**config.mk**
```make
export PLATFORM = ihp-sg13g2
export DESIGN_NAME = bram_req_ctrl
export DESIGN_NICKNAME = d
export VERILOG_FILES = /design/src/rtl/bram_req_ctrl.sv
export SDC_FILE = /design/constraint.sdc
export NUM_CORES = 1
export LEC_CHECK = 0
export BUFFER_PORTS_ARGS = -buffer_cell sg13g2_buf_2
export CORE_MARGIN = 22
export CORE_UTILIZATION = 57
export DETAILED_ROUTE_END_ITERATION = 6
export PLACE_DENSITY = 0.88
export SLEW_MARGIN = 20
export SYNTH_ARGS = -nofsm -noshare
export SYNTH_HDL_FRONTEND = slang
export SYNTH_SLANG_ARGS = --single-unit
```
**constraint.sdc**
```tcl
create_clock -name clk -period 2.8 [get_ports clk]
set_clock_uncertainty 0.15 [all_clocks]
set_input_delay 0.56 -clock clk [delete_from_list [all_inputs] [get_ports clk]]
set_output_delay 0.56 -clock clk [all_outputs]
set_load 0.1 [all_outputs]
```
**src/rtl/bram_req_ctrl.sv**
```systemverilog
// Valid/ready front end for a single-port BRAM with a 2-clock registered read path.
// Credit-limited issue, read-latency tracking and a fall-through response FIFO.
module bram_req_ctrl #(
  parameter int ADDR_     = 8,
  parameter int DATA_     = 8,
  parameter int RSP_DEPTH = 4
) (
  input  logic             clk,
  input  logic             aclr,
  input  logic             req_valid,
  output logic             req_ready,
  input  logic             req_we,
  input  logic [ADDR_-1:0] req_addr,
  input  logic [DATA_-1:0] req_wdata,
  output logic             rsp_valid,
  input  logic             rsp_ready,
  output logic [DATA_-1:0] rsp_rdata,
  output logic             mem_aclr,
  output logic             mem_we,
  output logic [ADDR_-1:0] mem_addr,
  output logic [DATA_-1:0] mem_din,
  input  logic [DATA_-1:0] mem_dout
);
  localparam int PW = $clog2(RSP_DEPTH);
  localparam int CW = $clog2(RSP_DEPTH + 1);

  generate
    if (RSP_DEPTH < 4 || (RSP_DEPTH & (RSP_DEPTH - 1)) != 0) begin : g_bad_depth
      $error("bram_req_ctrl: RSP_DEPTH must be a power of 2 and >= 4");
    end
  endgenerate

  logic             r_vld_p1;
  logic             r_vld_p2;
  logic [DATA_-1:0] r_fifo [RSP_DEPTH];
  logic [PW-1:0]    r_wr_ptr;
  logic [PW-1:0]    r_rd_ptr;
  logic [CW-1:0]    r_count;
  logic [CW:0]      w_inflight;
  logic             w_req_fire;
  logic             w_rd_accept;
  logic             w_push;
  logic             w_pop;

  // Every accepted read owns a FIFO slot from issue until it is popped.
  assign w_inflight  = (CW+1)'(r_count) + (CW+1)'(r_vld_p1) + (CW+1)'(r_vld_p2);
  assign req_ready   = !aclr && (w_inflight < (CW+1)'(RSP_DEPTH));
  assign w_req_fire  = req_valid && req_ready;
  assign w_rd_accept = w_req_fire && !req_we;

  assign mem_aclr = aclr;
  assign mem_we   = w_req_fire && req_we;
  assign mem_addr = req_addr;
  assign mem_din  = req_wdata;

  // Stage p1: address held in the BRAM input register; p2: BRAM output register valid
  always_ff @(posedge clk) begin
    if (aclr) begin
      r_vld_p1 <= 1'b0;
      r_vld_p2 <= 1'b0;
    end else begin
      r_vld_p1 <= w_rd_accept;
      r_vld_p2 <= r_vld_p1;
    end
  end

  assign w_push    = r_vld_p2;
  assign rsp_valid = !aclr && (r_count != '0);
  assign w_pop     = rsp_valid && rsp_ready;
  assign rsp_rdata = r_fifo[r_rd_ptr];

  // Response FIFO: storage is not reset, only pointers and occupancy
  always_ff @(posedge clk) begin
    if (w_push) r_fifo[r_wr_ptr] <= mem_dout;
  end

  always_ff @(posedge clk) begin
    if (aclr) begin
      r_wr_ptr <= '0;
      r_rd_ptr <= '0;
      r_count  <= '0;
    end else begin
      if (w_push) r_wr_ptr <= r_wr_ptr + PW'(1);
      if (w_pop)  r_rd_ptr <= r_rd_ptr + PW'(1);
      case ({w_push, w_pop})
        2'b10:   r_count <= r_count + CW'(1);
        2'b01:   r_count <= r_count - CW'(1);
        default: r_count <= r_count;
      endcase
    end
  end

`ifndef SYNTHESIS
  always @(posedge clk) begin
    if (!aclr) begin
      assert (!(w_push && r_count == CW'(RSP_DEPTH)))
        else $error("bram_req_ctrl: response FIFO overflow");
    end
  end
`endif

endmodule
```
# Word level (Yosys, flattened, before mapping)
# Memory sizes are Yosys's and may differ from the RTL's. A register that Yosys moved wholly into a read port is not among the register bits.
# Cells that the tools add are included.
[classes]
n_addsub = 6
order_cmp = 1
eq_ne = 2
n_mux = 5
reduce_logical = 10
[ops]
columns = ["operator", "count"]
rows = [
  ["$logic_and A1 B1 Y1", 6],
  ["$pmux W3 S2", 1],
  ["$add A2 B1 Y2 const B", 2],
  ["$add A3 B1 Y4", 1],
  ["$add A4 B1 Y4", 1],
  ["$lt A4 B3 Y1 const B", 1],
  ["$mux W2", 2],
  ["$add A3 B1 Y3 const B", 1],
  ["$reduce_bool A3 Y1", 1],
  ["$sub A3 B1 Y3 const B", 1],
  ["$eq A2 B1 Y1 const B", 1],
  ["$eq A2 B2 Y1 const B", 1],
  ["$logic_not A1 Y1", 2],
  ["$mux W1", 2],
  ["$reduce_bool A2 Y1", 1],
]
[word_totals]
reg_bits = 9
ram_bits = 32
inputBits = 29
word_cells = 30
mem_count = 1
[memory_table]
columns = ["name", "words", "width", "read_ports", "rd_clocked_by_memory_dff", "wr", "line", "rtl"]
rows = [
  ["r_fifo", 4, 8, 1, 1, 1, "35", "logic [DATA_-1:0] r_fifo [RSP_DEPTH];"],
]

# Logic depth before layout (Yosys ltp)
# Gate-level depths: netlist of the first run.
[depth]
ltp_word = 6
depth_mapped = 5
ltp_nobuf = 4

# Least setup slack after synthesis of the first run
# Ideal clock, no wire load.
[synth_path]
path_kind = "input-to-output"
from = "in aclr"
to = "out mem_we"
arrival_time_ps = 1614
setup_slack_ps = 476
stages = 2
n_path_buf = 0
cell_sequence = "nor3_2 > and3_1"
[synth_between]
elab_chain_len = 4
[synth_lines]
columns = ["element", "line", "rtl"]
rows = [
  ["start: declaration", "9", "input logic aclr,"],
  ["$logic_not A1 Y1", "47", "assign req_ready = !aclr && (w_inflight < (CW+1)'(RSP_DEPTH));"],
  ["$logic_and A1 B1 Y1", "47", ""],
  ["$logic_and A1 B1 Y1", "48", "assign w_req_fire = req_valid && req_ready;"],
  ["$logic_and A1 B1 Y1", "52", "assign mem_we = w_req_fire && req_we;"],
  ["end: declaration", "19", "output logic mem_we,"],
]
# Every way passes these cells.

==> results of run 1 <==
[state kept, by name, indices dropped and copies added, names as in the netlist, named ones only]
name	flops
r_vld_p2	1
r_fifo	32
r_count	3
r_wr_ptr	2
r_vld_p1	1
r_rd_ptr	2
[worst max-delay path by stage]
stage	depth (start not counted)	slack [ps]	end
finish	2	870	rsp_rdata[5]
floorplan	2	480	mem_we
CTS	2	840	rsp_rdata[5]
global placement	4	990	mem_we
detailed placement	4	970	mem_we
global route	2	800	rsp_rdata[5]
[cell usage after synthesis (all sizes together)]
master	number
a21oi	5
and2	2
and3	1
buf	23
dfrbpq	43
inv	3
mux2	32
mux4	8
nand2	2
nand2b	2
nand3	1
nand3b	2
nor2	10
nor2b	5
nor3	4
nor4	3
o21ai	4
tiehi	1
xnor2	3
xor2	2
[layer usage]
layer   global-route usage [%]  part of all wire (%)  vias to the layer above  routed length [um]
Metal1                       -                     -                      646                   -
Metal2                    14.8                    58                      508                3170
Metal3                    7.15                    39                       32                2110
Metal4                  0.0306                   3.3                        2                 181
Metal5                       0                 0.055                        -                   3
[through the flow]
step	cell area, sq um	setup slack (ps)	hold WS (ps)	cells	util, %
CTS	4180	843	146	215	65.6
global route	4180	796	168	215	65.6
global placement	4020	991	129	201	63.2
floorplan	3980	476	119	198	-
finish	4180	866	142	215	65.6
detailed placement	4020	972	133	201	63.2
[cells by family (layout without fill, tap and decap cells)]
family / Yosys count / in the layout / synth area share, %
xor gates and xnor gates: 5 / 5 / 1.98
AOI/OAI and AO/OA: 9 / 9 / 2.22
other: 1 / 43 / 0.198
and+or+nand+nor: 32 / 32 / 8.35
DFF: 43 / 43 / 57.4
muxes: 40 / 40 / 24.1
buffers and inverters: 26 / 43 / 5.73
[final cells by class]
class,instances,area [sq um]
clock inverter,5,27.2
tie,43,312
clock buffer,9,131
sequential,43,2110
inverter,3,21.8
fill,303,2190
multi-input combinational,86,1350
timing repair buffer,26,232
[power by group through the flow]
stage	Sequential [W]	Clock [W]	Combinational, W
6_report	0.000906	0.000258	0.000207
5_1_grt	0.000909	0.000291	0.000218
4_1_cts	0.000906	0.000267	0.000208
3_5_place_dp	0.000917	0	0.000207
3_3_place_gp	0.000914	0	0.000206
2_1_floorplan	0.000908	0	0.000216
[cells in the final DEF (no fill, tap or decap)]
cell type | synthesis | routed
sg13g2_nor3_2 | 2 | 2
sg13g2_mux4_1 | 8 | 8
sg13g2_nor2_2 | 1 | 1
sg13g2_nand3b_1 | 2 | 2
sg13g2_nand3_1 | 1 | 1
sg13g2_and2_1 | 2 | 2
sg13g2_nor2b_1 | 5 | 5
sg13g2_a21oi_1 | 5 | 5
sg13g2_nor2_1 | 9 | 9
sg13g2_inv_4 | 1 | 1
sg13g2_nand2_1 | 1 | 1
sg13g2_nand2_2 | 1 | 1
sg13g2_tiehi | 1 | 43
sg13g2_o21ai_1 | 4 | 4
sg13g2_nor3_1 | 2 | 2
sg13g2_buf_1 | 19 | 2
sg13g2_buf_4 | 0 | 9
sg13g2_mux2_1 | 32 | 32
sg13g2_nor4_1 | 3 | 3
sg13g2_dfrbpq_1 | 43 | 43
sg13g2_xor2_1 | 2 | 2
sg13g2_xnor2_1 | 3 | 3
sg13g2_and3_1 | 1 | 1
sg13g2_buf_2 | 3 | 24
sg13g2_nand2b_1 | 2 | 2
sg13g2_inv_1 | 2 | 7
[critical path: cells and delay by family (launching register included)]
| kind | cells | cell delay [ps] |
|---|---|---|
| buf+inv | 1 | 200 |
| mux | 1 | 330 |
| flops | 1 | 460 |
==> impl_summary.txt, run 1 <==
----------------------------------------------------
[STA]
  Hold violation total from the final report ... 0
  Unrepaired setup endpoints after global routing ... no
  Pins over their fanout limit ... 0
  Period utilization ... approximately 69%
  Time the worst path needs with I/O delays and setup ... slightly below 2000 ps
  Total Neg Setup Slack ... 0 ps
  Achievable clock frequency ... 0.517 GHz
  Total of endpoints with negative setup slack in the final report ... 0
  Transition at the pin with the smallest max-transition slack ... 525 ps
  Number of max-slew violations in the final report ... 0
  Headroom to the max-slew limit ... between 70% and 80%

[Floorplanning]
  Number of primary I/O pins ... 57
  Area of the core ... around 0.0064 sq mm
  Vertical die dimension ... between 100 and 150 um
  Overall die area ... 0.0154 sq mm
  Number of tap instances ... 0
  Width of the die ... around 120 um
  Initial core utilization ... 57.7%
  # rows ... 21

[Drt]
  First-iteration detailed-routing DRC count ... 44
  Drc violations ... 0
  Via count ... approximately 1200
  Wire length after detailed routing ... around 5500 um
  Vias per inst ... approximately 5.5
  Average wire per standard cell ... roughly 25 um
  Routed Antenna Nets ... 0
  Detailed-routing iteration count for the pre-antenna-repair pass ... 4

[Yosys]
  Cell type with the largest total area after synthesis ... sg13g2_dfrbpq_1
  Area of the mapped netlist ... between 0.003 and 0.004 sq mm
  Register bit count reported by yosys ... 43
  Cell count after synthesis ... about 160
  Netlist cell types ... 26
  Seq/Total Area, Yosys ... 57.4%
  Post-synthesis average cell area ... 23.5 sq um
  Number of synthesis warnings ... 1
  Proportion of netlist area held by the largest area contributor ... a little under three fifths
  Top cells by area, synth ... sg13g2_dfrbpq_1, sg13g2_mux2_1, sg13g2_mux4_1

[Pwr]
  Net switching power ... 0.000292 W
  Flop pwr share ... 66.1%
  Power density cells ... between 300 and 400 mW/mm^2
  Clock share of power ... between 10% and 20%
  Leakage Power ... 160 nW
  Total design power ... 0.00137 W
  VDD IR max ... 1.52 mV
  Cell Int Power ... approximately 0.0011 W
  Comb power frac ... between 10% and 20%
  Switching Share ... around a fifth

[Critical path]
  Critical Setup Path Class ... register to output port
  Maximum single-stage delay on the critical path ... 460 ps
  Depth of the worst register-to-register path ... 4
  Data required time at the worst endpoint ... ~2100 ps
  Crit Reg-Reg Endpoint ... r_fifo[0][4]
  Critical Path Sink Type ... output port
  Setup slack of the worst register-to-register path ... between 1000 and 1500 ps
  Maximum net fanout on the critical path ... 8
  R2r startpoint ... r_vld_p2
  Worst-path cell with the longest stage delay ... sg13g2_dfrbpq_1
  Cell breakdown of the critical path ... mux4_1, buf_2
  Worst Path Arrival ... around 1200 ps
  Category of the worst setup path launch point ... register

[Cells and area]
  Layout net count ... ~240
  Diode insertion count for antenna repair ... 0
  Area growth from synthesis to final layout ... 13.8%
  Fraction of layout instances using a drive strength above 1 ... roughly 18%

[Run status]
  Result of the run ... finished clean

[Worst hold path]
  Hold endpoint ... r_vld_p2
  Beginning of the worst hold path ... r_vld_p1
  Class of the worst hold path ... register to register
  Worst Hold Depth ... 1

[Clock tree]
  Total setup buffers inserted after CTS ... 0
  Clock buffer depth ... 2
  Clock slew seen by the registers of the worst setup and hold paths ... approximately 40 ps
  Worst skew pair latency ... 230 ps
  Sinks on the clock net ... 43
  Max H-tree Level ... 3
  Count of hold buffers inserted by post-cts repair ... 0
  CTS tree ... done
  Total of cells resized after clock tree synthesis ... 0
  Clock Root Buffer ... sg13g2_buf_4
  Number of buffers created by CTS ... 9

[Global route]
  Pin count of the biggest net entering global routing ... 9
  Number of antenna violations at the first check in global routing ... 0
  Total track usage ... ~5.2%
  Total gr overflow ... 0
  Wire length of the first global-routing pass ... roughly 8500 um
  Vias in the first global route ... between 1000 and 1500

[Place]
  Count of buffers from port buffering ... 24
  RD Place Congestion ... 0.508
  Detailed placement HPWL ... 4160 um

[Run]
  Max-Cap Viols ... 0

----------------------------------------------------
Power figures use the tool's default switching activity.
==> run 2, diff against run 1 <==
Settings changed: CORE_UTILIZATION 57 to 48, PLACE_DENSITY 0.88 to 0.79.
Clock period 2.8 ns to 1.55 ns, I/O delays scaled along.
==> run 2 against run 1 <==
Against the previous run:
- register-to-register slack lost 1100 ps
- largest power group unchanged
- highest routed layer is now Metal4
- cell count grew 1.9%
- critical path depth grew 1
- utilization shrank 6.8 points
- critical path type unchanged
==> impl_summary.txt, run 2 (synthesis results as in run 1) <==
----------------------------------------------------
[Run status]
  Result of the run ... finished clean

[Floorplanning]
  Area of the core ... 0.00726 sq mm (+14%)
  Number of tap instances ... 0 (unchanged)
  Overall die area ... 0.0173 sq mm (+12%)
  Number of primary I/O pins ... 57 (unchanged)
  Width of the die ... 131 um (+5.8%)
  # rows ... 22 (+4.8%)
  Initial core utilization ... 50.5% (-7.2 points)
  Vertical die dimension ... 131 um (+5.8%)

[Cells and area]
  Sequential Area ... 0.00211 sq mm (+0.17%)
  Design Area, Final ... 0.00427 sq mm (+2.3%)
  Post-route core utilization ... 58.8% (-6.8 points)
  Layout net count ... 243 (+0.83%)
  Fraction of layout instances using a drive strength above 1 ... 19.6% (+2.0 points)
  Most frequent cells in the layout ... sg13g2_tiehi, sg13g2_dfrbpq_1, sg13g2_mux2_1
  Multi-input logic area ... 0.00135 sq mm (unchanged)
  Final-layout fill cell count ... 357 (+18%)
  Most common cell after layout, fill and taps aside ... sg13g2_tiehi
  Diode insertion count for antenna repair ... 0 (unchanged)
  Largest reg by FF count ... r_fifo
  Registers with the highest flip-flop counts ... r_fifo x32, r_count x3
  Area growth from synthesis to final layout ... 16.5%
  Number of flip-flops in the largest register ... 32 (unchanged)

[Critical path]
  Count of buffer and inverter cells on the critical path ... 2 (+1)
  Critical Setup Path Class ... register to output port
  Top delay family on crit path ... buffers and inverters
  Setup slack of the worst register-to-register path ... 330 ps (-1080 ps)
  Cell breakdown of the critical path ... buf_8, mux4_1, buf_4
  Data required time at the worst endpoint ... 1090 ps (-1000 ps)
  Depth of the worst register-to-register path ... 2 (-2)
  Critical Path Sink Type ... output port
  Maximum net fanout on the critical path ... 6 (-2)
  Crit Reg-Reg Endpoint ... r_fifo[2][7]
  Worst-path cell with the longest stage delay ... sg13g2_dfrbpq_1
  Maximum single-stage delay on the critical path ... 270 ps (-190 ps)
  R2r startpoint ... r_wr_ptr[1]
  Category of the worst setup path launch point ... register
  Worst Path Arrival ... 1020 ps (-200 ps)

[Pwr]
  Power density cells ... 592 mW/mm^2 (+80%)
  VDD IR max ... 4.30 mV (+180%)
  Leakage Power ... 212 nW (+33%)

[Clock tree]
  Sinks on the clock net ... 43 (unchanged)
  Max H-tree Level ... 3 (unchanged)
  Count of hold buffers inserted by post-cts repair ... 0 (unchanged)
  Clock slew seen by the registers of the worst setup and hold paths ... 50 ps (about the same)
  Worst skew pair latency ... 230 ps (about the same)
  Clock buffer depth ... 2 (unchanged)
  Number of buffers created by CTS ... 9 (unchanged)
  Clock Root Buffer ... sg13g2_buf_4
  CTS tree ... done

[Place]
  Placed cell areas ... 0.00405 sq mm (+0.86%)
  Detailed placement HPWL ... 3970 um (-4.6%)
  Count of buffers from port buffering ... 24 (unchanged)
  RD Place Congestion ... 0.504 (-0.75%)

[Drt]
  Vias per inst ... 5.20 (-6.0%)
  Average wire per standard cell ... 24.5 um (-3.8%)
  Wire length after detailed routing ... 5360 um (-2.0%)
  Amount of wire on Metal4 after detailed routing ... 41 um (-77%)
  First-iteration detailed-routing DRC count ... 35 (-20%)
  Drc violations ... 0 (unchanged)
  Metal3 WL ... 2420 um (+15%)
  Metal2 Wirelength ... 2890 um (-8.7%)
  Via count ... 1138 (-4.2%)
  Detailed-routing iteration count for the pre-antenna-repair pass ... 4 (unchanged)
  Routed Antenna Nets ... 0 (unchanged)

[Worst hold path]
  Beginning of the worst hold path ... aclr
  Hold endpoint ... r_vld_p2
  Worst Hold Depth ... 2 (+1)
  Class of the worst hold path ... input port to register

[STA]
  Number of max-slew violations in the final report ... 0 (unchanged)
  Time the worst path needs with I/O delays and setup ... around 1500 ps
  Achievable clock frequency ... 0.675 GHz
  Total Neg Setup Slack ... 0 ps (unchanged)
  Total of endpoints with negative setup slack in the final report ... 0 (unchanged)
  Transition at the pin with the smallest max-transition slack ... 542 ps (+16.2 ps)
  Unrepaired setup endpoints after global routing ... yes
  Period utilization ... between 90% and 100%
  Hold violation total from the final report ... 0 (unchanged)
  Headroom to the max-slew limit ... 78.4% (-0.65 points)
  Pins over their fanout limit ... 0 (unchanged)

[Global route]
  Total gr overflow ... 0 (unchanged)
  Total track usage ... 4.58% (-0.66 points)
  Vias in the first global route ... 1294 (+0.23%)
  Gr busiest metal ... Metal2
  Number of antenna violations at the first check in global routing ... 0 (unchanged)
  Metal3 Usage GRT ... 7.29% (+0.14 points)
  Routing usage on Metal2 ... 11.4% (-3.4 points)
  Wire length of the first global-routing pass ... 8470 um (-0.51%)
  Pin count of the biggest net entering global routing ... 9 (unchanged)
  Metal4 usage ... 0.161% (+0.13 points)

[Run]
  Max-Cap Viols ... 0 (unchanged)

----------------------------------------------------
-- run 2: changes by cell type in the layout (fill, tap and decap cells not counted) --
cell / change
sg13g2_buf_4: +6
sg13g2_and3_1: -1
sg13g2_buf_1: +2
sg13g2_and3_2: +1
sg13g2_buf_8: +2
sg13g2_buf_2: -6
sg13g2_dfrbpq_2: +2
sg13g2_dfrbpq_1: -2
-- run 2: timing repair --
| action | in CTS | in global routing |
|---|---|---|
| setup buffers | 0 | 0 |
| resized for setup | 3 | 6 |
| hold endpoints to repair | 0 | 0 |
| endpoints found under the setup margin | 2 | 7 |
| pin swaps | 0 | 4 |
| gates cloned | 0 | 0 |
-- run 2: through the flow --
stage / hold slack (ps) / setup WS [ps] / std cells / total power, W
floorplan: 119 / -304 / 198 / 0.00203
global placement: 130 / 212 / 203 / 0.00203
detailed placement: 128 / 194 / 203 / 0.00203
CTS: 94.3 / 8.88 / 219 / 0.00254
global route: 92.9 / -23.9 / 219 / 0.00262
finish: 104 / 68.6 / 219 / 0.00253
-- run 2: layout make-up --
cell class	count	share of cell area, %
sequential	43	49.4
timing repair buffer	28	7.30
clock buffer	11	3.40
tie	43	7.30
clock inverter	5	0.637
multi-input combinational	86	31.5
inverter	3	0.509
-- run 2: where the power goes --
group / total, W / internal, W / switching (W)
clock network: 0.000501 / 0.000238 / 0.000263
registers: 0.00163 / 0.00160 / 0.0000324
logic: 0.000395 / 0.000146 / 0.000249
total: 0.00253 / 0.00198 / 0.000545
-- run 2: how the worst max path moves through the flow --
stage | start | to | depth (start not counted)
4_1_cts | register | rsp_rdata[3] | 3
3_3_place_gp | r_count[0] | mem_we | 5
3_5_place_dp | r_count[0] | mem_we | 5
6_report | register | rsp_rdata[2] | 3
2_1_floorplan | r_vld_p2 | mem_we | 5
5_1_grt | r_count[0] | mem_we | 5
-- run 2: metal layers --
metal	vias to the layer above	share of wire, %
Metal1	651	-
Metal2	471	54
Metal3	16	45
Metal4	0	0.76
Metal5	-	0
==> run 3, diff against run 2 <==
Settings changed: ABC_AREA set to 1, CAP_MARGIN set to 20, PLACE_DENSITY 0.79 to 0.78.
==> run 3 against run 2 <==
Against the previous run:
- critical path depth is 3 higher
- largest power group unchanged
- clock-buffer cell count is 2 lower
- first-iteration DRC count is 150% higher
- highest routed layer unchanged
- critical endpoint is now mem_we
- die area is 1.9% higher
- sequential share of layout area is 5.0 points lower
- non-clock buffer count is 15 higher
- clock power is 5.2% lower
==> impl_summary.txt, run 3 <==
----------------------------------------------------
[Clock tree]
  Number of buffers created by CTS ... 9 (unchanged)
  Clock slew seen by the registers of the worst setup and hold paths ... 50 ps (about the same)
  Worst skew pair latency ... 230 ps (about the same)
  Clock Root Buffer ... sg13g2_buf_4
  Max H-tree Level ... 3 (unchanged)
  Sinks on the clock net ... 43 (unchanged)
  CTS tree ... done
  Clock buffer depth ... 2 (unchanged)

[Cells and area]
  Most frequent cells in the layout ... sg13g2_nand2_1, sg13g2_tiehi, sg13g2_dfrbpq_1
  Number of flip-flops in the largest register ... 32 (unchanged)
  Registers with the highest flip-flop counts ... r_fifo x32, r_count x3
  Largest reg by FF count ... r_fifo
  Final-layout fill cell count ... 399 (+12%)
  Diode insertion count for antenna repair ... 0 (unchanged)
  Post-route core utilization ... 61.9% (+3.1 points)
  Layout net count ... 335 (+38%)
  Fraction of layout instances using a drive strength above 1 ... 19.7% (+0.11 points)
  Most common cell after layout, fill and taps aside ... sg13g2_nand2_1
  Non-filler cells, final ... 309 (+41%)
  Area growth from synthesis to final layout ... 25.9%

[Yosys]
  Seq/Total Area, Yosys ... 55.8% (-1.6 points)
  Commonest cells in the netlist ... sg13g2_nand2_1, sg13g2_dfrbpq_1, sg13g2_a21oi_1
  Cell type with the largest total area after synthesis ... sg13g2_dfrbpq_1
  Number of synthesis warnings ... 1 (unchanged)
  Area of the mapped netlist ... 0.00378 sq mm (+2.9%)
  Top cells by area, synth ... sg13g2_dfrbpq_1, sg13g2_nand2_1, sg13g2_a21oi_1
  Cell count after synthesis ... 236 (+51%)
  Post-synthesis average cell area ... 16.0 sq um (-32%)
  Netlist cell types ... 26 (unchanged)
  Register bit count reported by yosys ... 43 (unchanged)
  Post-synth top flop ... sg13g2_dfrbpq_1
  Top-count cell post-synth ... sg13g2_nand2_1
  Proportion of netlist area held by the largest area contributor ... 55.8% (-1.6 points)

[STA]
  Pins over their fanout limit ... 0 (unchanged)
  Post-layout worst setup margin ... 55.4 ps (-13.2 ps)
  Worst Hold Margin ... 45.4 ps (-58.1 ps)
  Number of max-slew violations in the final report ... 0 (unchanged)
  Unrepaired setup endpoints after global routing ... yes
  Period utilization ... 96.4% (+0.85 points)
  Transition at the pin with the smallest max-transition slack ... 239 ps (-302 ps)
  Total Neg Setup Slack ... 0 ps (unchanged)
  Headroom to the max-slew limit ... 90.5% (+12 points)
  Total of endpoints with negative setup slack in the final report ... 0 (unchanged)
  Achievable clock frequency ... 0.669 GHz (-0.88%)
  Time the worst path needs with I/O delays and setup ... 1490 ps (+13.2 ps)
  Hold violation total from the final report ... 0 (unchanged)

[Pwr]
  Cell Int Power ... 0.00208 W (+4.9%)
  Comb power frac ... 25.4% (+9.8 points)
  Switching Share ... 24.6% (+3.1 points)
  Clock share of power ... 17.2% (-2.6 points)
  VDD IR max ... 3.59 mV (-16%)
  Net switching power ... 0.000679 W (+25%)
  Power density cells ... 581 mW/mm^2 (-1.8%)
  Flop pwr share ... 57.4% (-7.2 points)
  Leakage Power ... 218 nW (+2.5%)

[Floorplanning]
  Width of the die ... 133 um (+0.95%)
  Vertical die dimension ... 133 um (+0.95%)
  Area of the core ... 0.00768 sq mm (+5.7%)
  Number of tap instances ... 0 (unchanged)
  Number of primary I/O pins ... 57 (unchanged)
  Overall die area ... 0.0176 sq mm (+1.9%)
  # rows ... 23 (+4.5%)
  Initial core utilization ... 49.2% (-1.4 points)

[Drt]
  Wire length after detailed routing ... 6380 um (+19%)
  Vias per inst ... 5.41 (+4.1%)
  Routed Antenna Nets ... 0 (unchanged)
  Via count ... 1671 (+47%)
  First-iteration detailed-routing DRC count ... 86 (+150%)
  Drc violations ... 0 (unchanged)
  Detailed-routing iteration count for the pre-antenna-repair pass ... 4 (unchanged)
  Average wire per standard cell ... 20.6 um (-16%)

[Critical path]
  Category of the worst setup path launch point ... register
  Critical Setup Path Class ... register to output port
  Depth of the worst register-to-register path ... 6 (+4)
  Data required time at the worst endpoint ... 1090 ps (about the same)
  Setup slack of the worst register-to-register path ... 370 ps (+40 ps)
  Critical Path Sink Type ... output port
  Maximum net fanout on the critical path ... 6 (unchanged)
  Worst Path Arrival ... 1030 ps (about the same)

[Global route]
  Vias in the first global route ... 1689 (+31%)
  Pin count of the biggest net entering global routing ... 9 (unchanged)
  Total track usage ... 5.18% (+0.60 points)
  Number of antenna violations at the first check in global routing ... 0 (unchanged)
  Total gr overflow ... 0 (unchanged)
  Wire length of the first global-routing pass ... 9990 um (+18%)

[Place]
  Setup WS pre-CTS ... 179 ps (-15.1 ps)
  RD Place Congestion ... 0.515 (+2.1%)
  Placed insts ... 291 (+43%)
  Detailed placement HPWL ... 4760 um (+20%)
  Count of buffers from port buffering ... 24 (unchanged)

[Worst hold path]
  Worst Hold Depth ... 2 (unchanged)
  Class of the worst hold path ... input port to register

[Run]
  Max-Cap Viols ... 0 (unchanged)

[Run status]
  Result of the run ... finished clean

----------------------------------------------------
## run 3: final cells by class
type / count / area, sq um / share of cell area [%]
clock inverters: 5 / 27.2 / 0.573
inverters: 16 / 112 / 2.37
repair buffers: 43 / 731 / 15.4
multi-input cells: 150 / 1330 / 28.0
tie cells: 43 / 312 / 6.56
flip-flops and latches: 43 / 2110 / 44.4
clock buffers: 9 / 131 / 2.75
## run 3: power by group through the flow
stage	clock [W]	sequential [W]	combinational (W)
2_1_floorplan	0	0.00159	0.000462
3_3_place_gp	0	0.00160	0.000690
3_5_place_dp	0	0.00160	0.000699
4_1_cts	0.000489	0.00158	0.000703
5_1_grt	0.000527	0.00159	0.000738
6_report	0.000475	0.00158	0.000703
## run 3: metrics by stage
| stage | total power [W] | instance area [sq um] |
|---|---|---|
| after floorplan | 0.00205 | 4110 |
| after global placement | 0.00229 | 4540 |
| after detailed placement | 0.00230 | 4540 |
| after CTS | 0.00277 | 4710 |
| after global routing | 0.00285 | 4750 |
| final | 0.00276 | 4750 |
## run 3: routing by layer
layer / wire (um) / up-vias / global-route usage (%)
Metal5: 0 / - / 0
Metal3: 2840 / 22 / 8.31
Metal1: - / 894 / -
Metal2: 3470 / 755 / 12.9
Metal4: 65 / 0 / 0.0534
## run 3: worst paths after layout
check	endpoint	startpoint
worst max-delay path	mem_we	r_vld_p2
worst min-delay path	r_vld_p1	req_we
worst max register to register	r_fifo[0][7]	r_vld_p2
worst min register to register	r_fifo[2][0]	r_fifo[2][0]
## run 3: cells by family after synthesis
| family | synth area share (%) |
|---|---|
| other | 0.192 |
| multiplexers | 0.481 |
| AO/OA/AOI/OAI | 15.0 |
| buffers and inverters | 9.13 |
| flip-flops | 55.8 |
| XOR/XNOR | 0.384 |
| AND/OR/NAND/NOR | 19.0 |
## run 3: critical path: stages, from the launching register on
cell and delay (ps):
sg13g2_dfrbpq_2 210, sg13g2_o21ai_1 100, sg13g2_or2_1 100, sg13g2_and3_2 140
sg13g2_nand2_2 60, sg13g2_nor2b_2 90, sg13g2_buf_16 110
## run 3: what timing repair did
| item | in CTS | in global routing |
|---|---|---|
| gates resized for setup | 3 | 6 |
| pin swaps | 4 | 5 |
| hold buffers | 0 | 0 |
| setup endpoints to repair | 5 | 9 |
| setup buffers | 0 | 4 |
